This design was run with a modified .lib file in place of the original IHP SG13G2 PDK's. Gate delays, capacitances and power were changed (see the excerpt below), so these are not the results of the original IHP SG13G2. The PDK's .lef, .gds and wire RC files are unchanged.

[src/rtl/axis_sched_pkg.sv]
// Shared types and helpers for the AXI4-Stream FIFO round-robin scheduler.
package axis_sched_pkg;

    typedef enum logic {
        IDLE = 1'b0,
        SEND = 1'b1
    } state_t;

    // Index width for n sources; never narrower than one bit.
    function automatic int unsigned idx_width(input int unsigned n);
        return (n <= 2) ? 1 : $clog2(n);
    endfunction

endpackage

[src/rtl/axi4s_if.sv]
// Minimal AXI4-Stream bundle carrying tvalid/tready/tdata/tkeep/tlast.
interface axi4s_if #(
    parameter int unsigned DATA_WIDTH = 64
);
    localparam int unsigned KEEP_WIDTH = DATA_WIDTH / 8;

    logic                  tvalid;
    logic                  tready;
    logic [DATA_WIDTH-1:0] tdata;
    logic [KEEP_WIDTH-1:0] tkeep;
    logic                  tlast;

    modport master (output tvalid, tdata, tkeep, tlast, input tready);
    modport slave  (input tvalid, tdata, tkeep, tlast, output tready);
endinterface

[src/rtl/rr_arbiter.sv]
// Combinational round-robin arbiter: first request at or after rr_ptr, wrapping.
module rr_arbiter
    import axis_sched_pkg::*;
#(
    parameter int unsigned NUM_SRC = 4,
    parameter int unsigned IW      = idx_width(NUM_SRC)
) (
    input  logic [NUM_SRC-1:0] req,
    input  logic [IW-1:0]      rr_ptr,
    output logic               grant_valid,
    output logic [IW-1:0]      grant_index
);

    localparam int SCAN_W = 2 * int'(NUM_SRC);

    logic [SCAN_W-1:0] req2;
    logic [SCAN_W-1:0] mask;
    logic [SCAN_W-1:0] masked;

    // Doubled request vector with bits below rr_ptr masked; the lowest surviving bit wins.
    always_comb begin
        req2        = {req, req};
        mask        = '0;
        grant_valid = 1'b0;
        grant_index = '0;
        for (int i = 0; i < SCAN_W; i++) begin
            mask[i] = (i >= int'(rr_ptr));
        end
        masked = req2 & mask;
        for (int i = SCAN_W - 1; i >= 0; i--) begin
            if (masked[i]) begin
                grant_valid = 1'b1;
                grant_index = IW'(i % int'(NUM_SRC));
            end
        end
    end

endmodule

[src/rtl/axis_fifo_rr_scheduler.sv]
// Round-robin packet scheduler sharing one AXI4-Stream master between FWFT FIFOs.
module axis_fifo_rr_scheduler
    import axis_sched_pkg::*;
#(
    parameter int unsigned NUM_SRC    = 4,
    parameter int unsigned DATA_WIDTH = 64,
    parameter int unsigned LEN_WIDTH  = 16
) (
    input  logic                                clk,
    input  logic                                rstn,
    input  logic                                enable,
    input  logic [LEN_WIDTH-1:0]                pkt_len,
    input  logic [NUM_SRC-1:0][DATA_WIDTH-1:0]  fifo_rd_data,
    input  logic [NUM_SRC-1:0]                  fifo_empty,
    output logic [NUM_SRC-1:0]                  fifo_rd_en,
    axi4s_if.master                             axis,
    output logic                                busy,
    output logic [idx_width(NUM_SRC)-1:0]       grant_idx,
    output logic                                pkt_done
);

    localparam int unsigned IW = idx_width(NUM_SRC);

    state_t               state_q;
    state_t               state_d;
    logic [IW-1:0]        rr_ptr;
    logic [LEN_WIDTH-1:0] beat_cnt;
    logic [LEN_WIDTH-1:0] len_q;
    logic                 arb_valid;
    logic [IW-1:0]        arb_index;
    logic                 start;
    logic                 send_valid;
    logic                 beat_hs;
    logic                 last_beat;

    rr_arbiter #(
        .NUM_SRC (NUM_SRC),
        .IW      (IW)
    ) u_arb (
        .req         (~fifo_empty),
        .rr_ptr      (rr_ptr),
        .grant_valid (arb_valid),
        .grant_index (arb_index)
    );

    assign last_beat = (beat_cnt == len_q - LEN_WIDTH'(1));
    assign busy      = (state_q == SEND);

    always_ff @(posedge clk or negedge rstn) begin
        if (!rstn) begin
            state_q <= IDLE;
        end else begin
            state_q <= state_d;
        end
    end

    // Next state plus the unregistered stream path straight from the granted FIFO head.
    always_comb begin
        state_d     = state_q;
        start       = 1'b0;
        send_valid  = 1'b0;
        beat_hs     = 1'b0;
        fifo_rd_en  = '0;
        axis.tvalid = 1'b0;
        axis.tdata  = '0;
        axis.tkeep  = '1;
        axis.tlast  = 1'b0;
        case (state_q)
            IDLE: begin
                if (enable && arb_valid) begin
                    start   = 1'b1;
                    state_d = SEND;
                end
            end
            SEND: begin
                send_valid            = !fifo_empty[grant_idx];
                beat_hs               = send_valid && axis.tready;
                axis.tvalid           = send_valid;
                axis.tdata            = fifo_rd_data[grant_idx];
                axis.tlast            = last_beat;
                fifo_rd_en[grant_idx] = beat_hs;
                if (beat_hs && last_beat) begin
                    state_d = IDLE;
                end
            end
            default: state_d = IDLE;
        endcase
    end

    // Grant capture, beat counting, priority rotation and the completion pulse.
    always_ff @(posedge clk or negedge rstn) begin
        if (!rstn) begin
            rr_ptr    <= '0;
            grant_idx <= '0;
            beat_cnt  <= '0;
            len_q     <= LEN_WIDTH'(1);
            pkt_done  <= 1'b0;
        end else begin
            pkt_done <= beat_hs && last_beat;
            if (start) begin
                grant_idx <= arb_index;
                len_q     <= (pkt_len == '0) ? LEN_WIDTH'(1) : pkt_len;
                beat_cnt  <= '0;
            end else if (beat_hs) begin
                if (last_beat) begin
                    rr_ptr <= (grant_idx == IW'(NUM_SRC - 1)) ? '0 : grant_idx + IW'(1);
                end else begin
                    beat_cnt <= beat_cnt + LEN_WIDTH'(1);
                end
            end
        end
    end

endmodule

[src/flat_wrapper.sv]
// flat-port wrapper written by rule: the top's interface ports become plain ports
module axis_fifo_rr_scheduler_flat import axis_sched_pkg::*;
#(
    parameter int unsigned NUM_SRC    = 4,
    parameter int unsigned DATA_WIDTH = 64,
    parameter int unsigned LEN_WIDTH  = 16
)
  (clk, rstn, enable, pkt_len, fifo_rd_data, fifo_empty, fifo_rd_en, busy, grant_idx, pkt_done, axis_tvalid, axis_tdata, axis_tkeep, axis_tlast, axis_tready);
  axi4s_if #(.DATA_WIDTH(DATA_WIDTH)) axis_i ();
  input  logic clk;
  input  logic rstn;
  input  logic enable;
  input  logic [LEN_WIDTH-1:0] pkt_len;
  input  logic [NUM_SRC-1:0][DATA_WIDTH-1:0] fifo_rd_data;
  input  logic [NUM_SRC-1:0] fifo_empty;
  output logic [NUM_SRC-1:0] fifo_rd_en;
  output logic busy;
  output logic [idx_width(NUM_SRC)-1:0] grant_idx;
  output logic pkt_done;
  output wire logic [$bits(axis_i.tvalid)-1:0] axis_tvalid;
  output wire logic [$bits(axis_i.tdata)-1:0] axis_tdata;
  output wire logic [$bits(axis_i.tkeep)-1:0] axis_tkeep;
  output wire logic [$bits(axis_i.tlast)-1:0] axis_tlast;
  input wire logic [$bits(axis_i.tready)-1:0] axis_tready;
  assign axis_tvalid = axis_i.tvalid;
  assign axis_tdata = axis_i.tdata;
  assign axis_tkeep = axis_i.tkeep;
  assign axis_tlast = axis_i.tlast;
  assign axis_i.tready = axis_tready;
  axis_fifo_rr_scheduler #(.NUM_SRC(NUM_SRC), .DATA_WIDTH(DATA_WIDTH), .LEN_WIDTH(LEN_WIDTH)) u_core (.clk(clk), .rstn(rstn), .enable(enable), .pkt_len(pkt_len), .fifo_rd_data(fifo_rd_data), .fifo_empty(fifo_empty), .fifo_rd_en(fifo_rd_en), .axis(axis_i), .busy(busy), .grant_idx(grant_idx), .pkt_done(pkt_done));
endmodule
[config.mk]
export PLATFORM = ihp-sg13g2
export DESIGN_NAME = axis_fifo_rr_scheduler_flat
export DESIGN_NICKNAME = d
export VERILOG_FILES = /design/src/rtl/axis_sched_pkg.sv /design/src/rtl/axi4s_if.sv /design/src/rtl/rr_arbiter.sv /design/src/rtl/axis_fifo_rr_scheduler.sv /design/src/flat_wrapper.sv
export SDC_FILE = /design/constraint.sdc
export NUM_CORES = 1
export LEC_CHECK = 0
export BUFFER_PORTS_ARGS = -buffer_cell sg13g2_buf_2
export CELL_PAD_IN_SITES_DETAIL_PLACEMENT = 1
export CELL_PAD_IN_SITES_GLOBAL_PLACEMENT = 1
export CORE_UTILIZATION = 25
export CTS_CLUSTER_SIZE = 7
export DETAILED_ROUTE_END_ITERATION = 16
export GPL_TIMING_DRIVEN = 0
export LIB_FILES = /design/modified/sg13g2_stdcell_typ_1p20V_25C.lib
export PLACE_DENSITY_LB_ADDON = 0.1
export SYNTH_ARGS = -nofsm -noshare
export SYNTH_HDL_FRONTEND = slang
export SYNTH_SLANG_ARGS = --single-unit
export TNS_END_PERCENT = 5
[constraint.sdc]
create_clock -name clk -period 4.1 [get_ports clk]
set_input_delay 0.615 -clock clk [delete_from_list [all_inputs] [get_ports clk]]
set_output_delay 0.615 -clock clk [all_outputs]
set_load 0.05 [all_outputs]
[ihp-sg13g2_excerpts/config.mk]
# From ihp-sg13g2/config.mk (excerpt)
# A value set with ?= is a default, which the design's own settings replace.
export DONT_USE_CELLS += \
sg13g2_lgcp_1 \
sg13g2_sighold \
sg13g2_slgcp_1 \
sg13g2_dfrbp_2
export IO_PLACER_V ?= Metal2
export IO_PLACER_H ?= Metal3
export MIN_ROUTING_LAYER    ?= Metal2
export MAX_ROUTING_LAYER    ?= Metal5
[ihp-sg13g2_excerpts/tech.lef]
# From ihp-sg13g2/lef/sg13g2_tech.lef (excerpt)
LAYER Metal1
  TYPE ROUTING ;
  DIRECTION HORIZONTAL ;
  PITCH 0.42 ;
  WIDTH 0.16 ;
END Metal1
LAYER Metal2
  TYPE ROUTING ;
  DIRECTION VERTICAL ;
  PITCH 0.48 ;
  WIDTH 0.20 ;
END Metal2
LAYER Metal3
  TYPE ROUTING ;
  DIRECTION HORIZONTAL ;
  PITCH 0.42 ;
  WIDTH 0.20 ;
END Metal3
LAYER Metal4
  TYPE ROUTING ;
  DIRECTION VERTICAL ;
  PITCH 0.48 ;
  WIDTH 0.20 ;
END Metal4
LAYER Metal5
  TYPE ROUTING ;
  DIRECTION HORIZONTAL ;
  PITCH 0.42 ;
  WIDTH 0.20 ;
END Metal5
# From ihp-sg13g2/lef/sg13g2_stdcell.lef (excerpt)
SITE CoreSite
  CLASS CORE ;
  SIZE 0.48 BY 3.78 ;
END CoreSite
[ihp-sg13g2_excerpts/setRC.tcl]
# From ihp-sg13g2/setRC.tcl (excerpt)
# Resistance in kohm and capacitance in pF, per um of wire. Final timing uses extracted values instead.
set_layer_rc -layer Metal2 -resistance 2.53519E-03 -capacitance 1.69121E-04
set_layer_rc -layer Metal3 -resistance 1.54329E-03 -capacitance 1.82832E-04
set_layer_rc -layer Metal4 -resistance 6.31424E-04 -capacitance 1.66454E-04
set_layer_rc -layer Metal5 -resistance 6.84051E-04 -capacitance 8.57431E-05
set_wire_rc -signal -resistance 2.07259E-03 -capacitance 1.73072E-04
set_wire_rc -clock -resistance 2.48603E-03 -capacitance 1.44812E-04
[ihp-sg13g2_excerpts/modified/cells.lib]
/* Modified .lib (not the original IHP SG13G2 values) */
/* An excerpt, not the whole library; the values are the modified ones that the flow read. It holds,
   for a selection of cell families, the type with the most instances after synthesis. Some cells of
   the worst setup path after layout are included. Some of that path's arcs have their delay table,
   with only the index points near the path's slews and loads. Where several tables fit an arc's
   edges, the slowest sets its delay; tables that set no delay on this path are left out. Further
   tables are examples, with their first few index points only. Other cells, attributes and tables
   are omitted. */
/* /design/modified/sg13g2_stdcell_typ_1p20V_25C.lib (modified) */
library (sg13g2_stdcell_typ_1p20V_25C) {
  delay_model : table_lookup;
  capacitive_load_unit (1,pf);
  leakage_power_unit : "1pW";
  time_unit : "1ns";
  voltage_unit : "1V";
  nom_voltage : 1.2;
  power_lut_template (POWER_7x7ds1) {
    variable_1 : input_transition_time;
    variable_2 : total_output_net_capacitance;
  }
  lu_table_template (TIMING_DELAY_7x7ds1) {
    variable_1 : input_net_transition;
    variable_2 : total_output_net_capacitance;
  }
  power_lut_template (passive_POWER_7x1ds1) {
    variable_1 : input_transition_time;
  }
  cell (sg13g2_a21o_1) {
    area : 12.7008;
    cell_leakage_power : 334.005;
    pin (X) {
      direction : "output";
      function : "((A1*A2)+B1)";
      max_capacitance : 0.3;
      timing () {
        related_pin : "A1";
        timing_sense : positive_unate;
        timing_type : combinational;
        cell_rise (TIMING_DELAY_7x7ds1) {
          index_1 ("0.0186, 0.0966");
          index_2 ("0.001, 0.0234, 0.039");
          values ( \
            "0.0807687, 0.15146, 0.195473", \
            "0.116643, 0.187459, 0.231451" \
          );
        }
      }
    }
    pin (A1) {
      direction : "input";
      capacitance : 0.00184795;
    }
    pin (A2) {
      direction : "input";
      capacitance : 0.00190899;
    }
    pin (B1) {
      direction : "input";
      capacitance : 0.00178951;
    }
  }
  cell (sg13g2_and2_1) {
    area : 9.072;
    cell_leakage_power : 298.614;
    pin (X) {
      direction : "output";
      function : "(A*B)";
      max_capacitance : 0.3;
      timing () {
        related_pin : "B";
        timing_sense : positive_unate;
        timing_type : combinational;
        cell_fall (TIMING_DELAY_7x7ds1) {
          index_1 ("0.0186, 0.0966");
          index_2 ("0.001, 0.0234");
          values ( \
            "0.076806, 0.147456", \
            "0.121707, 0.193771" \
          );
        }
      }
      internal_power () {
        related_pin : "B";
        rise_power (POWER_7x7ds1) {
          index_1 ("0.0186, 0.0966");
          index_2 ("0.001, 0.0234");
          values ( \
            "0.00611864, 0.00643377", \
            "0.0059256, 0.0062077" \
          );
        }
      }
    }
    pin (A) {
      direction : "input";
      capacitance : 0.0020849;
    }
    pin (B) {
      direction : "input";
      capacitance : 0.00207962;
    }
  }
  cell (sg13g2_buf_1) {
    area : 7.2576;
    cell_leakage_power : 295.65;
    pin (X) {
      direction : "output";
      function : "A";
      max_capacitance : 0.3;
      timing () {
        related_pin : "A";
        timing_sense : positive_unate;
        timing_type : combinational;
        cell_rise (TIMING_DELAY_7x7ds1) {
          index_1 ("0.0186, 0.0966");
          index_2 ("0.0234, 0.039, 0.0648, 0.108");
          values ( \
            "0.145297, 0.200203, 0.290832, 0.442221", \
            "0.188027, 0.243023, 0.333509, 0.48513" \
          );
        }
      }
    }
    pin (A) {
      direction : "input";
      capacitance : 0.00169754;
    }
  }
  cell (sg13g2_buf_2) {
    area : 9.072;
    pin (X) {
      direction : "output";
      function : "A";
      max_capacitance : 0.6;
      timing () {
        related_pin : "A";
        timing_sense : positive_unate;
        timing_type : combinational;
        cell_rise (TIMING_DELAY_7x7ds1) {
          index_1 ("0.0186, 0.0966, 0.174, 0.3294, 0.6408, 1.263");
          index_2 ("0.001, 0.0468");
          values ( \
            "0.0706461, 0.159015", \
            "0.117821, 0.207551", \
            "0.148344, 0.239941", \
            "0.192518, 0.289443", \
            "0.253181, 0.362564", \
            "0.335273, 0.464262" \
          );
        }
        cell_fall (TIMING_DELAY_7x7ds1) {
          index_1 ("0.0186, 0.0966");
          index_2 ("0.0468, 0.078, 0.1296");
          values ( \
            "0.154436, 0.19871, 0.271133", \
            "0.201788, 0.246169, 0.318548" \
          );
        }
      }
    }
    pin (A) {
      direction : "input";
      capacitance : 0.00196444;
    }
  }
  cell (sg13g2_dfrbpq_1) {
    area : 48.9888;
    cell_leakage_power : 658.566;
    pin (Q) {
      direction : "output";
      function : "IQ";
      max_capacitance : 0.3;
      timing () {
        related_pin : "CLK";
        timing_sense : non_unate;
        timing_type : rising_edge;
        cell_rise (TIMING_DELAY_7x7ds1) {
          index_1 ("0.0186, 0.0966");
          index_2 ("0.001, 0.0234");
          values ( \
            "0.142244, 0.201616", \
            "0.176434, 0.236329" \
          );
        }
      }
    }
    pin (CLK) {
      direction : "input";
      capacitance : 0.00232653;
      internal_power () {
        rise_power (passive_POWER_7x1ds1) {
          index_1 ("0.0186, 0.0966");
          values ( \
            "0.010384, 0.0100209" \
          );
        }
      }
    }
    pin (D) {
      direction : "input";
      capacitance : 0.00119248;
    }
    pin (RESET_B) {
      direction : "input";
      capacitance : 0.00427279;
    }
    ff (IQ,IQN) {
      clear : "RESET_B'";
      clocked_on : "CLK";
      next_state : "D";
    }
  }
  cell (sg13g2_inv_1) {
    area : 5.4432;
    cell_leakage_power : 99.5451;
    pin (Y) {
      direction : "output";
      function : "!(A)";
      max_capacitance : 0.3;
      timing () {
        related_pin : "A";
        timing_sense : negative_unate;
        timing_type : combinational;
        cell_rise (TIMING_DELAY_7x7ds1) {
          index_1 ("0.0186, 0.0966");
          index_2 ("0.001, 0.0234, 0.039");
          values ( \
            "0.0185082, 0.0764072, 0.115323", \
            "0.0358501, 0.114641, 0.155108" \
          );
        }
      }
    }
    pin (A) {
      direction : "input";
      capacitance : 0.0025807;
    }
  }
  cell (sg13g2_mux4_1) {
    area : 38.1024;
    cell_leakage_power : 1134.54;
    pin (X) {
      direction : "output";
      function : "(A0*(!S0*!S1))+(A1*(S0*!S1))+(A2*(!S0*S1))+(A3*(S0*S1))";
      max_capacitance : 0.3;
      timing () {
        related_pin : "S0";
        timing_sense : negative_unate;
        timing_type : combinational;
        when : "(A2 * !A3 * S1)";
        cell_fall (TIMING_DELAY_7x7ds1) {
          index_1 ("0.3294, 0.6408, 1.263");
          index_2 ("0.001, 0.0234, 0.039");
          values ( \
            "0.397776, 0.505678, 0.558922", \
            "0.472174, 0.580436, 0.633502", \
            "0.580204, 0.689185, 0.74272" \
          );
        }
      }
      internal_power () {
        related_pin : "S1";
        rise_power (POWER_7x7ds1) {
          index_1 ("0.0186, 0.0966, 0.174");
          index_2 ("0.001, 0.0234");
          values ( \
            "0.00877503, 0.00912809", \
            "0.00912125, 0.00954888", \
            "0.00944215, 0.00976559" \
          );
        }
      }
    }
    pin (A0) {
      direction : "input";
      capacitance : 0.00239286;
    }
    pin (A1) {
      direction : "input";
      capacitance : 0.00237338;
    }
    pin (A2) {
      direction : "input";
      capacitance : 0.0023917;
    }
    pin (A3) {
      direction : "input";
      capacitance : 0.00244482;
    }
    pin (S0) {
      direction : "input";
      capacitance : 0.00709395;
    }
    pin (S1) {
      direction : "input";
      capacitance : 0.00431552;
    }
  }
  cell (sg13g2_nand3_1) {
    area : 9.072;
    cell_leakage_power : 123.802;
    pin (Y) {
      direction : "output";
      function : "!(A*B*C)";
      max_capacitance : 0.3;
      timing () {
        related_pin : "A";
        timing_sense : negative_unate;
        timing_type : combinational;
        cell_rise (TIMING_DELAY_7x7ds1) {
          index_1 ("0.0186, 0.0966");
          index_2 ("0.001, 0.0234, 0.039");
          values ( \
            "0.0302299, 0.105477, 0.156499", \
            "0.0581672, 0.156194, 0.208856" \
          );
        }
      }
    }
    pin (A) {
      direction : "input";
      capacitance : 0.00221742;
    }
    pin (B) {
      direction : "input";
      capacitance : 0.00231731;
    }
    pin (C) {
      direction : "input";
      capacitance : 0.00229396;
    }
  }
  cell (sg13g2_nor3_1) {
    area : 9.072;
    cell_leakage_power : 139.774;
    pin (Y) {
      direction : "output";
      function : "!(A+B+C)";
      max_capacitance : 0.3;
      timing () {
        related_pin : "A";
        timing_sense : negative_unate;
        timing_type : combinational;
        cell_rise (TIMING_DELAY_7x7ds1) {
          index_1 ("0.0186, 0.0966");
          index_2 ("0.001, 0.0234, 0.039");
          values ( \
            "0.0598779, 0.21497, 0.321471", \
            "0.0798252, 0.236328, 0.343163" \
          );
        }
      }
    }
    pin (A) {
      direction : "input";
      capacitance : 0.00301098;
    }
    pin (B) {
      direction : "input";
      capacitance : 0.00302226;
    }
    pin (C) {
      direction : "input";
      capacitance : 0.00289876;
    }
  }
  cell (sg13g2_o21ai_1) {
    area : 9.072;
    cell_leakage_power : 329.264;
    pin (Y) {
      direction : "output";
      function : "!((A1+A2)*B1)";
      max_capacitance : 0.3;
      timing () {
        related_pin : "A1";
        timing_sense : negative_unate;
        timing_type : combinational;
        cell_rise (TIMING_DELAY_7x7ds1) {
          index_1 ("0.0186, 0.0966, 0.174");
          index_2 ("0.001, 0.0234");
          values ( \
            "0.0641678, 0.214682", \
            "0.0915344, 0.245791", \
            "0.109329, 0.272414" \
          );
        }
      }
    }
    pin (A1) {
      direction : "input";
      capacitance : 0.00289953;
    }
    pin (A2) {
      direction : "input";
      capacitance : 0.00287292;
    }
    pin (B1) {
      direction : "input";
      capacitance : 0.00276028;
    }
  }
  cell (sg13g2_or3_1) {
    area : 12.7008;
    cell_leakage_power : 295.054;
    pin (X) {
      direction : "output";
      function : "(A+B+C)";
      max_capacitance : 0.3;
      timing () {
        related_pin : "A";
        timing_sense : positive_unate;
        timing_type : combinational;
        cell_rise (TIMING_DELAY_7x7ds1) {
          index_1 ("0.0186, 0.0966, 0.174");
          index_2 ("0.001, 0.0234, 0.039");
          values ( \
            "0.0542274, 0.111045, 0.147762", \
            "0.0885713, 0.145721, 0.182403", \
            "0.111921, 0.169987, 0.206638" \
          );
        }
      }
    }
    pin (A) {
      direction : "input";
      capacitance : 0.00254235;
    }
    pin (B) {
      direction : "input";
      capacitance : 0.00247708;
    }
    pin (C) {
      direction : "input";
      capacitance : 0.00235502;
    }
  }
  cell (sg13g2_tiehi) {
    area : 7.2576;
    cell_leakage_power : 102.777;
    pin (L_HI) {
      direction : "output";
      function : "1";
    }
  }
  cell (sg13g2_xor2_1) {
    area : 14.5152;
    cell_leakage_power : 349.304;
    pin (X) {
      direction : "output";
      function : "(A^B)";
      max_capacitance : 0.3;
      timing () {
        related_pin : "A";
        timing_sense : non_unate;
        timing_type : combinational;
        cell_rise (TIMING_DELAY_7x7ds1) {
          index_1 ("0.0186, 0.0966");
          index_2 ("0.001, 0.0234, 0.039");
          values ( \
            "0.0645988, 0.209734, 0.309136", \
            "0.0960736, 0.246144, 0.34587" \
          );
        }
      }
    }
    pin (A) {
      direction : "input";
      capacitance : 0.00448131;
    }
    pin (B) {
      direction : "input";
      capacitance : 0.00400578;
    }
  }
}
Results with the modified .lib:
* Use of the excerpt's cells after synthesis *
cells by type
  cell                           count  area of all instances (sq um)
  and2_1                         73     662.3
  mux4_1                         66     2514.8
  buf_1                          48     348.4
  dfrbpq_1                       38     1861.6
  nand3_1                        16     145.2
  nor3_1                         16     145.2
  buf_2                          15     136.1
  inv_1                          14     76.2
  a21o_1                         12     152.4
  o21ai_1                        12     108.9
  xor2_1                         9      130.6
  or3_1                          6      76.2
  tiehi                          1      7.3
  types not in the excerpt (22)  146    1708.9
  all cells                      472    8073.8

* Worst setup path after layout, arc by arc *
Extracted parasitics: loads include the wires, and delays are computed at the effective capacitance, not at the whole load.

start of the path
  path kind = reg-to-output
  launch clock arrival = 0.2108 ns

arcs
  cell      pins      edges         input wire delay (ns)  input slew (ns)  fanout  output load (pF)  arc delay (ns)
  dfrbpq_1  CLK to Q  rise to rise  0.0000                 0.0355           2       0.0067            0.1647
  buf_2     A to X    rise to rise  0.0001                 0.0342           7       0.0426            0.1603
  buf_2     A to X    rise to rise  0.0002                 0.1204           3       0.0238            0.1720
  buf_1     A to X    rise to rise  0.0001                 0.0763           8       0.0797            0.3739
  buf_2     A to X    rise to rise  0.0008                 0.4122           3       0.0110            0.2304
  buf_1     A to X    rise to rise  0.0001                 0.0610           8       0.0637            0.3092
  mux4_1    S0 to X   rise to fall  0.0017                 0.3320           1       0.0033            0.4096
  and2_1    B to X    fall to fall  0.0000                 0.0602           1       0.0031            0.1074
  buf_2     A to X    fall to fall  0.0000                 0.0300           1       0.0595            0.1782

end of the path
  data arrival time = 2.3216 ns
  required time = 3.4850 ns
  path slack = 1.1634 ns

Results with the modified .lib:
==> metrics.md <==
| Metric | Value |
|---|---|
| Reg-to-reg startpoint | `u_core.len_q[4]` |
| Synth-to-layout area growth | `46.6%` |
| CTS Hold Buffers Added | `0` |
| Primary FF master, synth | `dfrbpq_1` |
| Maximum VDD drop | `0.00272 V` |
| Non-filler cells, final | `882` |
| Crit path cell chain | `buf_2, buf_2, buf_1, buf_2, buf_1, mux4_1, and2_1, buf_2` |
| Core area | `0.0318 mm^2` |
| Static leakage | `2290 nW` |
| Syn Inst Count | `472` |
| Final setup vio count | `0` |
| Nets | `1162` |
| Critical path's most frequent cell | `buf_2` |
| Synth Area per Inst | `17.1 um^2` |
| Wire length on Metal3 | `17400 um` |
| Dpl ws | `1.34 ns` |
| Worst Setup End Kind | `primary output` |
| Worst path slowest cell | `mux4_1` |
| Die width | `215 um` |
| Initial antenna violation count | `0` |
| CTS buffer count | `9` |
| Final worst slack | `1.16 ns` |
| Pins over their fanout limit | `0` |
| Total net switching power | `484 uW` |
| Detailed Place HPWL | `33600 um` |
| First-pass GRT wire length | `51000 um` |
| Power Density | `136 mW/mm^2` |
| Yosys warnings | `1` |
| Fin. Hold Viols | `0` |
| Clk root buf | `buf_8` |
| Crit-path max cell delay | `0.41 ns` |
| CTS tree | `built` |
| Tapcell count | `0` |
| #FFs+latches synth | `38` |
| Hold crit path type | `reg -> reg` |
| Clk slew on worst S/H paths | `0.04 ns` |
| Maximum clock path buffer count | `2` |
| Vias | `5453` |
| Req. time, crit path | `3.48 ns` |
| First-pass detailed-route iteration total | `4` |
| Worst hold start | `u_core.len_q[14]` |
| # DRC | `0` |
| Worst Hold Endpoint | `u_core.len_q[14]` |
| Max-slew headroom | `0.813` |
| Logic gate share of total power | `0.470` |
| Dominant cell type by area after synthesis | `mux4_1` |
| Setup Crit Path Kind | `reg -> out` |
| Sw Share | `0.300` |
| Slew @ Worst Pin | `0.470 ns` |
| Clk pwr share | `0.186` |
| Highest metal used | `Metal5` |
| Die area | `0.0461 mm^2` |
| Final clock period utilization by the worst path | `0.716` |
| Critical-path maximum fanout | `8` |
| ANT cells | `0` |
| RSZ-0062 raised after global routing | `false` |
| Critical R2R Capture | `u_core.beat_cnt[13]` |
| Vias in the first global route | `5753` |
| Final hold slack | `0.325 ns` |
| Slew Limit Fails | `0` |
| Wire per inst | `42.4 um` |
| H-tree Lvls | `3` |
| Netlist cell types | `35` |
| Max Cap Violations | `0` |
| Setup repair bufs after CTS | `0` |
| Power Internal | `1.13 mW` |
| R2R Setup Slk | `2.05 ns` |
| Seq/Total Area, Yosys | `0.231` |
| Minimum clock period | `2.94 ns` |
| Die height | `215 um` |
| Synth Cell Area | `0.00807 mm^2` |
| Fillers | `2345` |
| Hold Path Stages | `2` |
| Clk sinks | `38` |
| Outcome | `finished clean` |
| Initial core utilization | `0.254` |
| Global Route Usage Sum | `0.103` |
| Clock insertion delay at the later pin of the skew report | `0.21 ns` |
| Clk_skew | `0.00721 ns` |
| Startpoint Class | `flop` |
| Placed insts | `871` |
| Largest net degree at the start of global routing | `9` |
| Wl on Metal2 | `19200 um` |
| GP Congestion | `0.557` |
| F_max | `341 MHz` |
| Post-cts sizing count | `0` |
| I/O pin total | `362` |
| Row cnt | `47` |
| Post-Route WL | `37400 um` |
| Port bufs | `353` |
| GRT overflow | `0` |
| Vias per cell | `6.18` |
| DR iter-0 viols | `277` |
| Reg2Reg Depth | `11` |
| Sequential power share | `0.344` |
| Post-synth top area share | `0.311` |
| Synth area leaders | `mux4_1 (31%), dfrbpq_1 (23%), and2_1 (8.2%)` |
| Layout cell share with drive strength beyond 1 | `0.438` |
| Setup TNS | `0 ns` |
| Critical path arrival | `2.32 ns` |
| DR WL Metal4 | `758 um` |
| Routed Antenna Nets | `0` |
[flip-flops by register name, indices dropped and copies added, names as in the netlist]
| register | count |
|---|---|
| u_core.beat_cnt | 16 |
| u_core.len_q | 16 |
| u_core.grant_idx | 2 |
| u_core.rr_ptr | 2 |
| u_core.busy | 1 |
| u_core.pkt_done | 1 |
[power groups by stage]
stage          registers (mW)  clock network (mW)  logic [mW]
2_1_floorplan           0.558                   0       0.493
3_3_place_gp            0.559                   0       0.731
3_5_place_dp            0.561                   0       0.757
4_1_cts                 0.556               0.306       0.760
5_1_grt                 0.559               0.325       0.807
6_report                0.555               0.300       0.758
[worst max-delay path: cells and delay by family, from the launching register on]
kind | cells | cell delay (ns)
buffers and inverters | 6 | 1.42
AND/OR/NAND/NOR | 1 | 0.11
multiplexers | 1 | 0.41
flip-flops | 1 | 0.16
[how the worst max path moves through the flow]
stage / startpoint / endpoint / slack, ns
6_report: u_core.grant_idx[0] / axis_tdata[58] / 1.16
5_1_grt: u_core.grant_idx[0] / axis_tdata[58] / 0.97
4_1_cts: u_core.grant_idx[0] / axis_tdata[59] / 1.09
3_5_place_dp: u_core.grant_idx[0] / axis_tdata[59] / 1.34
3_3_place_gp: fifo_empty[3] / fifo_rd_en[1] / 1.54
2_1_floorplan: fifo_empty[3] / fifo_rd_en[1] / 1.54
[cells in the final DEF (no fill, tap or decap), types with 16 or more instances in the layout]
master	Yosys	final
nor2_1	16	16
dfrbpq_1	38	38
mux2_1	21	21
mux4_1	66	66
buf_1	48	87
nand3_1	16	16
nor3_1	16	16
buf_2	15	368
and2_1	73	73
nand2_1	16	16
inv_1	14	16
[cell type report]
cell class,instances,area (um^2),area share
Inverter,15,83.5,0.00705
Clock inverter,2,10.9,0.000920
Tie cell,8,58.1,0.00491
Sequential cell,38,1860,0.157
Buffer,67,552,0.0466
Clock buffer,9,212,0.0179
Timing Repair Buffer,392,3490,0.295
Multi-Input combinational cell,351,5570,0.471
[stage by stage]
step	util	cell area, um^2	total power, mW
4_1_cts	0.372	11800	1.62
5_1_grt	0.372	11800	1.69
3_3_place_gp	0.356	11300	1.29
3_5_place_dp	0.365	11600	1.32
6_report	0.372	11800	1.61
2_1_floorplan	-	8120	1.05
[cells in the mapped netlist, types with 7 or more instances]
| cell | count |
|---|---|
| a21oi_1 | 12 |
| nand2b_1 | 8 |
| inv_1 | 14 |
| dfrbpq_1 | 38 |
| o21ai_1 | 12 |
| nand2_1 | 16 |
| xor2_1 | 9 |
| nor3_1 | 16 |
| and2_1 | 73 |
| nor2_1 | 16 |
| xnor2_1 | 7 |
| buf_2 | 15 |
| a22oi_1 | 7 |
| nor4_1 | 8 |
| buf_1 | 48 |
| a21o_1 | 12 |
| nand3_1 | 16 |
| nand4_1 | 9 |
| mux4_1 | 66 |
| mux2_1 | 21 |
[cell families (layout without fill, tap and decap cells)]
kind of cell           after synthesis  after routing  synth area share
AND/OR/NAND/NOR                    198            198             0.235
multiplexers                        87             87             0.359
buffers and inverters               82            485            0.0787
AO/OA/AOI/OAI                       50             50            0.0678
flip-flops                          38             38             0.231
XOR/XNOR                            16             16            0.0288
other                                1              8          0.000899
[routing by layer]
layer	track usage	vias to the layer above
Metal1	-	2655
Metal2	0.250	2673
Metal3	0.166	123
Metal4	0.00269	2
Metal5	0	-
No activity file was read; power rests on OpenSTA's default activity.
